[config.mk]
export PLATFORM = asap7
export DESIGN_NAME = interp_phase_sched
export DESIGN_NICKNAME = d
export VERILOG_FILES = /design/src/rtl/interp_phase_sched.sv
export SDC_FILE = /design/constraint.sdc
export NUM_CORES = 1
export LEC_CHECK = 0
export BUFFER_PORTS_ARGS = -buffer_cell BUFx3_ASAP7_75t_R
export CAP_MARGIN = 20
export CELL_PAD_IN_SITES_DETAIL_PLACEMENT = 0
export CELL_PAD_IN_SITES_GLOBAL_PLACEMENT = 2
export CORE_MARGIN = 1
export CORE_UTILIZATION = 33
export CORNER = TC
export CTS_CLUSTER_DIAMETER = 20
export DETAILED_ROUTE_END_ITERATION = 10
export PLACE_DENSITY = 0.77
export SLEW_MARGIN = 5
export SYNTH_ARGS = -nofsm -noshare
export SYNTH_HDL_FRONTEND = slang
export SYNTH_SLANG_ARGS = --single-unit
[constraint.sdc]
# times in ps, capacitances in fF
create_clock -name clk -period 291 [get_ports clk]
set_input_delay 29.1 -clock clk [delete_from_list [all_inputs] [get_ports clk]]
set_output_delay 29.1 -clock clk [all_outputs]
set_load 5 [all_outputs]
[src/rtl/interp_phase_sched.sv]
// rtl/interp_phase_sched.sv - sequencing controller for a polyphase interpolator
//
// Accepts one sample from the source and waits FILTER_LAT cycles for the branch
// FIR outputs. It then pulses en_out so the shared branch output registers
// load, and emits L phases (L = 2, 4 or 8) to the sink. All outputs are forced
// to 0 while arst_n is low.
//
// Optional build macro: INTERP_SCHED_UNDERRUN_CNT_EN adds underrun_cnt_out.
//
// Ports:
//   clk              system clock
//   arst_n           synchronous active-low reset
//   rate_sel[1:0]    interpolation factor: 0=2, 1=4, 2=8, 3=reserved (treated as 2)
//   bypass           pass-through request, honoured only while idle
//   src_valid_in     upstream sample valid
//   src_ready_out    scheduler can accept a sample
//   dst_valid_out    current phase output valid
//   dst_ready_in     downstream ready
//   en_out           one-cycle load enable for the branch output registers
//   phase_out        branch select for the output mux
//   busy_out         high whenever the FSM is not idle
//   rate_err_out     pulses when a sample is accepted with rate_sel=3
//   underrun_cnt_out saturating count of sink-ready cycles with no valid output (optional)

module interp_phase_sched #(
    parameter int MAX_RATE   = 8,
    parameter int FILTER_LAT = 1,
    localparam int PHASE_W   = $clog2(MAX_RATE)
) (
    input  logic               clk,
    input  logic               arst_n,
    input  logic [1:0]         rate_sel,
    input  logic               bypass,
    input  logic               src_valid_in,
    output logic               src_ready_out,
    output logic               dst_valid_out,
    input  logic               dst_ready_in,
    output logic               en_out,
    output logic [PHASE_W-1:0] phase_out,
    output logic               busy_out,
    output logic               rate_err_out
`ifdef INTERP_SCHED_UNDERRUN_CNT_EN
    ,
    output logic [15:0]        underrun_cnt_out
`endif
);

    localparam int CNT_W = (FILTER_LAT > 1) ? $clog2(FILTER_LAT) : 1;
    localparam logic [CNT_W-1:0] CNT_LOAD = CNT_W'(FILTER_LAT - 1);

    typedef enum logic [1:0] {
        S_IDLE,
        S_WAIT,
        S_EMIT
    } state_t;

    state_t             r_state;
    state_t             w_state_nxt;
    logic [CNT_W-1:0]   r_cnt;
    logic [PHASE_W-1:0] r_phase;
    logic [PHASE_W-1:0] r_last_phase;

    logic               w_accept;
    logic               w_byp_active;
    logic               w_src_ready;
    logic               w_dst_valid;
    logic               w_en;
    logic [PHASE_W-1:0] w_phase;
    logic [PHASE_W-1:0] w_sel_last;

    // Last phase index (L-1) for a rate_sel code; the reserved code falls back to
    // rate 2, and rates above MAX_RATE clamp to MAX_RATE.
    function automatic logic [PHASE_W-1:0] last_phase_of(input logic [1:0] sel);
        int rate;
        case (sel)
            2'd1:    rate = 4;
            2'd2:    rate = 8;
            default: rate = 2;
        endcase
        if (rate > MAX_RATE) begin
            rate = MAX_RATE;
        end
        return PHASE_W'(rate - 1);
    endfunction

    assign w_sel_last = last_phase_of(rate_sel);

    always_comb begin
        w_state_nxt  = r_state;
        w_accept     = 1'b0;
        w_byp_active = 1'b0;
        w_src_ready  = 1'b0;
        w_dst_valid  = 1'b0;
        w_en         = 1'b0;
        w_phase      = '0;
        case (r_state)
            S_IDLE: begin
                if (bypass) begin
                    // Pass-through: the FSM never leaves idle and the filter is not loaded.
                    w_byp_active = 1'b1;
                    w_src_ready  = dst_ready_in;
                    w_dst_valid  = src_valid_in;
                end else begin
                    w_src_ready = 1'b1;
                    if (src_valid_in) begin
                        w_accept    = 1'b1;
                        w_state_nxt = S_WAIT;
                    end
                end
            end
            S_WAIT: begin
                if (r_cnt == '0) begin
                    w_en        = 1'b1;
                    w_state_nxt = S_EMIT;
                end
            end
            S_EMIT: begin
                w_dst_valid = 1'b1;
                w_phase     = r_phase;
                if (dst_ready_in && (r_phase == r_last_phase)) begin
                    // Final phase handshake frees the slot in the same cycle,
                    // allowing a back-to-back accept.
                    w_src_ready = 1'b1;
                    if (src_valid_in) begin
                        w_accept    = 1'b1;
                        w_state_nxt = S_WAIT;
                    end else begin
                        w_state_nxt = S_IDLE;
                    end
                end
            end
            default: begin
                w_state_nxt = S_IDLE;
            end
        endcase
    end

    always_ff @(posedge clk) begin
        if (!arst_n) begin
            r_state      <= S_IDLE;
            r_cnt        <= '0;
            r_phase      <= '0;
            r_last_phase <= '0;
        end else begin
            r_state <= w_state_nxt;
            if (w_accept) begin
                r_cnt        <= CNT_LOAD;
                r_last_phase <= w_sel_last;
            end
            if (r_state == S_WAIT) begin
                if (r_cnt == '0) begin
                    r_phase <= '0;
                end else begin
                    r_cnt <= r_cnt - 1'b1;
                end
            end
            if ((r_state == S_EMIT) && dst_ready_in && (r_phase != r_last_phase)) begin
                r_phase <= r_phase + 1'b1;
            end
        end
    end

    assign src_ready_out = arst_n & w_src_ready;
    assign dst_valid_out = arst_n & w_dst_valid;
    assign en_out        = arst_n & w_en;
    assign phase_out     = arst_n ? w_phase : '0;
    assign busy_out      = arst_n & (r_state != S_IDLE);
    assign rate_err_out  = arst_n & w_accept & (rate_sel == 2'd3);

`ifdef INTERP_SCHED_UNDERRUN_CNT_EN
    logic [15:0] r_underrun_cnt;

    always_ff @(posedge clk) begin
        if (!arst_n) begin
            r_underrun_cnt <= '0;
        end else if (dst_ready_in && !w_dst_valid && !w_byp_active
                     && (r_underrun_cnt != 16'hFFFF)) begin
            r_underrun_cnt <= r_underrun_cnt + 16'd1;
        end
    end

    assign underrun_cnt_out = r_underrun_cnt;
`endif

endmodule

==> results of run 1 <==
[registers in the layout (all words and copies together) (netlist names)]
register and cells:
r_cnt 1, r_last_phase 3, r_phase 3, r_state 2
[kinds of logic after synthesis]
group                     Yosys count  share of synthesized area (%)
AOI/OAI and AO/OA                  19                           24.0
xor gates and xnor gates            4                           7.00
buffers and inverters              15                           9.70
DFF                                 9                           28.6
and+or+nand+nor                    29                           30.7
[where the power goes]
group	leakage, nW	total [W]	internal (W)	switching [W]
registers	2.05	0.0000419	0.0000398	0.00000209
clock network	0.273	0.0000272	0.0000139	0.0000133
logic	9.47	0.0000370	0.0000182	0.0000188
total	11.8	0.000106	0.0000719	0.0000342
[metal layers]
layer	up-vias	GRT usage, %
M1	314	-
M2	379	9.69
M3	32	8.57
M4	8	1.22
M5	0	2.33
M6	0	0
M7	-	0
[final timing paths]
check                                                   from                      endpoint  slack [ps]  cells past startpoint
worst min-delay path                                  arst_n  r_last_phase[0]$_SDFFE_PN0P_          19                      2
worst max-delay path                 r_phase[1]$_SDFFE_PN0P_                  rate_err_out           8                      5
worst min register to register  r_last_phase[0]$_SDFFE_PN0P_  r_last_phase[0]$_SDFFE_PN0P_          73                      2
worst max register to register       r_state[1]$_SDFFE_PN0P_       r_phase[2]$_SDFFE_PN0P_          64                      5
[synthesized netlist by cell type, drive strengths merged (2+ instances only)]
| cell type | count | area [µm²] |
|---|---|---|
| INV | 11 | 0.496 |
| DFFHQN | 9 | 2.62 |
| AO21 | 6 | 0.539 |
| AND4 | 5 | 0.539 |
| OA211 | 5 | 0.583 |
| OR3 | 5 | 0.467 |
| AND3 | 4 | 0.350 |
| BUF | 4 | 0.394 |
| NOR2 | 4 | 0.350 |
| AND2 | 3 | 0.262 |
| OA21 | 3 | 0.306 |
| XOR2 | 3 | 0.481 |
| AND5 | 2 | 0.233 |
| NAND2 | 2 | 0.175 |
| OR2 | 2 | 0.175 |
[area by class of cell]
cell class | instances | area [µm²]
fillers | 161 | 14.6
multi-input cells | 52 | 5.66
flip-flops and latches | 9 | 2.64
repair buffers | 23 | 2.07
well taps | 38 | 1.11
inverters | 11 | 0.496
clock buffers | 4 | 0.292
[stage by stage]
step                      cells  power [W]  setup WS, ps
final                       137   0.000106          7.74
after global routing        137   0.000109         0.159
after CTS                   133   0.000105          1.67
after detailed placement    127  0.0000780          43.5
after global placement      127  0.0000781          46.1
after floorplan              76  0.0000711          45.2
[what timing repair did]
action | 4_1_cts | 5_1_grt
pin swaps | 0 | 3
setup endpoints to repair | 1 | 1
setup buffers | 2 | 4
gates resized for setup | 0 | 3
==> flow_metrics.env, run 1 <==
export IMPL_status="finished clean"
export IMPL_max_slew_margin_pct=84.7
export IMPL_yosysUniqueCellTypes=29
export IMPL_fin_area_um2=12.3
export IMPL_cp_top_family="simple AND/OR/NAND/NOR gates"
export IMPL_crit_chain="XOR2x2 -> OR3x1 -> OAI21x1 -> AND4x2 -> BUFx6f"
export IMPL_routabilityCongestion=0.466
export IMPL_p_leak_nw=11.8
export IMPL_numPortBuffers=14
export IMPL_cts_inserted_buffers=3
export IMPL_drtIter0Drc=9
export IMPL_cts_sinks=9
export IMPL_layout_drive_gt1_share_pct=52.5
export IMPL_final_cell_mix="BUFx3 (22), INVx1 (10), DFFHQNx1 (8)"
export IMPL_die_x_um=7.27
export IMPL_path_max_fanout=4
export IMPL_wl_per_cell_um=1.31
export IMPL_wl_m3_um=83
export IMPL_yosys_most_used_dff="DFFHQNx1"
export IMPL_syn_avg_cell_area_um2=0.121
export IMPL_slowest_stage="DFFHQNx1"
export IMPL_finalSetupTns_ps=0
export IMPL_power_density_nw_per_um2=8650
export IMPL_setup_worst_path_class="register to output pin"
export IMPL_start_util_pct=34.1
export IMPL_m2_length_um=76
export IMPL_ir_worst_vdd_v=0.00286
export IMPL_cts_root_buf="BUFx2"
export IMPL_grt_pass1_wl_um=296
export IMPL_ys_ff_latch=9
export IMPL_ioPinCount=15
export IMPL_hp_class="primary input to register"
export IMPL_hold_ws_ps=19.1
export IMPL_cts_tree="done"
export IMPL_worstSetupStartpointType="register"
export IMPL_core_um2=26.9
export IMPL_worst_pin_slew_ps=48.8
export IMPL_worst_clock_skew_ps=2.06
export IMPL_cts_hold_buf=0
export IMPL_setup_viol=0
export IMPL_slowest_delay_ps=62
export IMPL_syn_nets=83
export IMPL_cts_max_path_buffers=2
export IMPL_die_h_um=7.27
export IMPL_arrival_ps=254
export IMPL_hold_viol=0
export IMPL_cp_end_kind="output pin"
export IMPL_min_period_over_period_pct=97.3
export IMPL_cap_violations=0
export IMPL_cts_clk_slew_worst_paths_ps=19
export IMPL_firstDrtPassIters=2
export IMPL_grt_max_degree=14
export IMPL_max_freq_mhz=3530
export IMPL_clk_latency_ps=39
export IMPL_crit_required_ps=262
export IMPL_synthCells=76
export IMPL_top_layer_used="M5"
export IMPL_synth_area_um2=9.17
export IMPL_htreeDepth=1
export IMPL_final_max_slew_viol_count=0
export IMPL_nets=107
export IMPL_drc_errors=0
export IMPL_dieArea_um2=52.9
export IMPL_finalCoreUtilization_pct=45.6
export IMPL_placementRows=19
export IMPL_gr_usage_all_layers_pct=4.44
export IMPL_wirelength_um=180
export IMPL_vias=733
export IMPL_crit_buf_inv=1
export IMPL_n_antenna_cell=0
export IMPL_overflow=0
export IMPL_placed_area_um2=11.4
export IMPL_hpwlAfterDp_um=138
export IMPL_grt_pass1_vias=721
export IMPL_period_needed_ps=283
export IMPL_wl_m4_um=11
export IMPL_ys_warn_count=1
export IMPL_via_per_inst=5.35
export IMPL_final_common_cell="BUFx3"
export IMPL_ant_nets=0
export IMPL_rsz0062_at_grt="false"
export IMPL_area_growth_pct=33.7
export IMPL_async_reset_ff_share_pct=0
export IMPL_yosysSeqAreaShare_pct=28.6
No activity file was read; power rests on OpenSTA's default activity.
==> run 2, diff against run 1 <==
--- a/config.mk
+++ b/config.mk
@@ -10,11 +10,11 @@
 export CELL_PAD_IN_SITES_DETAIL_PLACEMENT = 0
 export CELL_PAD_IN_SITES_GLOBAL_PLACEMENT = 2
 export CORE_MARGIN = 1
-export CORE_UTILIZATION = 33
+export CORE_UTILIZATION = 30
 export CORNER = TC
 export CTS_CLUSTER_DIAMETER = 20
 export DETAILED_ROUTE_END_ITERATION = 10
-export PLACE_DENSITY = 0.77
+export PLACE_DENSITY = 0.74
 export SLEW_MARGIN = 5
 export SYNTH_ARGS = -nofsm -noshare
 export SYNTH_HDL_FRONTEND = slang
==> constraint.sdc (replaced) <==
# times in ps, capacitances in fF
create_clock -name clk -period 260 [get_ports clk]
set_input_delay 26 -clock clk [delete_from_list [all_inputs] [get_ports clk]]
set_output_delay 26 -clock clk [all_outputs]
set_load 5 [all_outputs]
==> run 2 against run 1 <==
  * The flow now finishes with violations (setup timing)
  * Cell area grew 2.5%
  * Critical path depth is the same
  * Power grew 12%
  * Global-route usage shrank 0.24 points
  * Via count grew 4.1%
  * Worst setup slack lost 12 ps
  * Sequential share of layout area shrank 0.64 points
  * Largest power group unchanged
  * Highest routed layer unchanged
==> flow_metrics.env, run 2 (synthesis gave the netlist of run 1 again) <==
export IMPL_final_common_cell="BUFx3"
export IMPL_fin_area_um2=12.6
export IMPL_htreeDepth=1
export IMPL_finalSetupTns_ps=-4.51
export IMPL_rsz0062_at_grt="true"
export IMPL_gr_usage_all_layers_pct=4.20
export IMPL_failed_checks="setup timing"
export IMPL_worst_pin_slew_ps=42.2
export IMPL_die_x_um=7.53
export IMPL_fin_ws_ps=-4.51
export IMPL_core_um2=29.5
export IMPL_cp_end_kind="output pin"
export IMPL_drtIter0Drc=27
export IMPL_cts_root_buf="BUFx2"
export IMPL_post_place_ws_ps=18.9
export IMPL_ant_nets=0
export IMPL_crit_chain="XOR2x2 -> OR3x1 -> OAI21x1 -> AND4x2 -> BUFx6f"
export IMPL_numPortBuffers=14
export IMPL_overflow=0
export IMPL_ioPinCount=15
export IMPL_arrival_ps=239
export IMPL_cts_clk_slew_worst_paths_ps=18
export IMPL_whs_path_depth=2
export IMPL_ir_worst_vdd_v=0.00356
export IMPL_final_seq_area_um2=2.62
export IMPL_hold_viol=0
export IMPL_grt_pass1_wl_um=307
export IMPL_min_period_over_period_pct=102
export IMPL_finalPower_w=0.000119
export IMPL_multi_input_area_um2=5.67
export IMPL_grt_pass1_vias=746
export IMPL_status="finished, violations left"
export IMPL_hold_ws_ps=16.3
export IMPL_drc_errors=0
export IMPL_power_density_nw_per_um2=9490
export IMPL_final_max_slew_viol_count=0
export IMPL_cts_sinks=9
export IMPL_worst_clock_skew_ps=2.17
export IMPL_path_max_fanout=2
export IMPL_slowest_delay_ps=57
export IMPL_max_freq_mhz=3780
export IMPL_reg_top3="r_last_phase: 3 flops, r_phase: 3 flops, r_state: 2 flops"
export IMPL_grt_max_degree=14
export IMPL_period_needed_ps=265
export IMPL_area_growth_pct=37.0
export IMPL_wirelength_um=180
export IMPL_placementRows=20
export IMPL_via_per_inst=5.41
export IMPL_worstSetupStartpointType="register"
export IMPL_die_h_um=7.53
export IMPL_wl_per_cell_um=1.28
export IMPL_cts_tree="done"
export IMPL_crit_required_ps=234
export IMPL_setup_viol=1
export IMPL_start_util_pct=31.1
export IMPL_n_antenna_cell=0
export IMPL_cts_max_path_buffers=2
export IMPL_cts_inserted_buffers=3
export IMPL_placed_area_um2=11.6
export IMPL_layout_drive_gt1_share_pct=54.5
export IMPL_cts_hold_buf=0
export IMPL_vias=763
export IMPL_p_leak_nw=12.4
export IMPL_fillers=151
export IMPL_hp_class="primary input to register"
export IMPL_slowest_stage="DFFHQNx1"
export IMPL_setup_worst_path_class="register to output pin"
export IMPL_max_slew_margin_pct=86.8
export IMPL_hpwlAfterDp_um=141
export IMPL_routabilityCongestion=0.461
export IMPL_clk_latency_ps=39
export IMPL_final_cell_mix="BUFx3 (23), INVx1 (9), DFFHQNx1 (9)"
export IMPL_dieArea_um2=56.7
export IMPL_cap_violations=0
export IMPL_r2r_cells=5
export IMPL_firstDrtPassIters=2
export IMPL_nets=109
## run 2: changes by cell type in the layout (fill, tap and decap cells not counted), sizes merged
cell,change
BUF,+2
## run 2: routing by layer
layer  share of wire, %  up-vias  wire [µm]  GRT usage [%]
M7                    0        -          0              0
M6                    0        0          0              0
M5                  7.2        0         13           2.94
M4                  6.7       12         12           1.51
M3                   46       37         82           7.05
M2                   40      396         72           9.46
M1                    -      318          -              -
## run 2: layout make-up
type                    count  share of cell area [%]
multi-input cells          52                    45.1
clock buffers               4                    2.32
flip-flops and latches      9                    20.9
inverters                  11                    4.06
well taps                  40                    9.28
repair buffers             25                    18.3
## run 2: critical path, delay by kind of cell, from the launching register on
kind	cells	cell delay [ps]
buffers and inverters	1	20
flip-flops	1	57
XOR/XNOR	1	35
AO/OA/AOI/OAI	1	17
AND/OR/NAND/NOR	2	69
## run 2: where the power goes
part | internal [W] | total, W | leakage (nW) | switching (W)
Clock | 0.0000155 | 0.0000299 | 0.273 | 0.0000143
Combinational | 0.0000215 | 0.0000430 | 10.1 | 0.0000215
Sequential | 0.0000445 | 0.0000464 | 1.99 | 0.00000191
Total | 0.0000815 | 0.000119 | 12.4 | 0.0000378
## run 2: path summary, 6_finish.rpt
kind | start | slack (ps) | endpoint
hold reg to reg | r_last_phase[1]$_SDFFE_PN0P_ | 76 | r_last_phase[1]$_SDFFE_PN0P_
setup / recovery | r_phase[0]$_SDFFE_PN0P_ | -5 | rate_err_out
hold / removal | arst_n | 16 | r_last_phase[0]$_SDFFE_PN0P_
setup reg to reg | r_phase[1]$_SDFFE_PN0P_ | 39 | r_phase[0]$_SDFFE_PN0P_
## run 2: what timing repair did
item                       4_1_cts  5_1_grt
setup endpoints to repair        5        5
pin swaps                        6        4
resized for setup                3        2
setup buffers                    6        0
## run 2: stage by stage
stage,instances,util (%)
floorplan,76,-
global placement,131,39.4
detailed placement,131,39.4
CTS,141,42.4
global route,141,42.7
finish,141,42.7
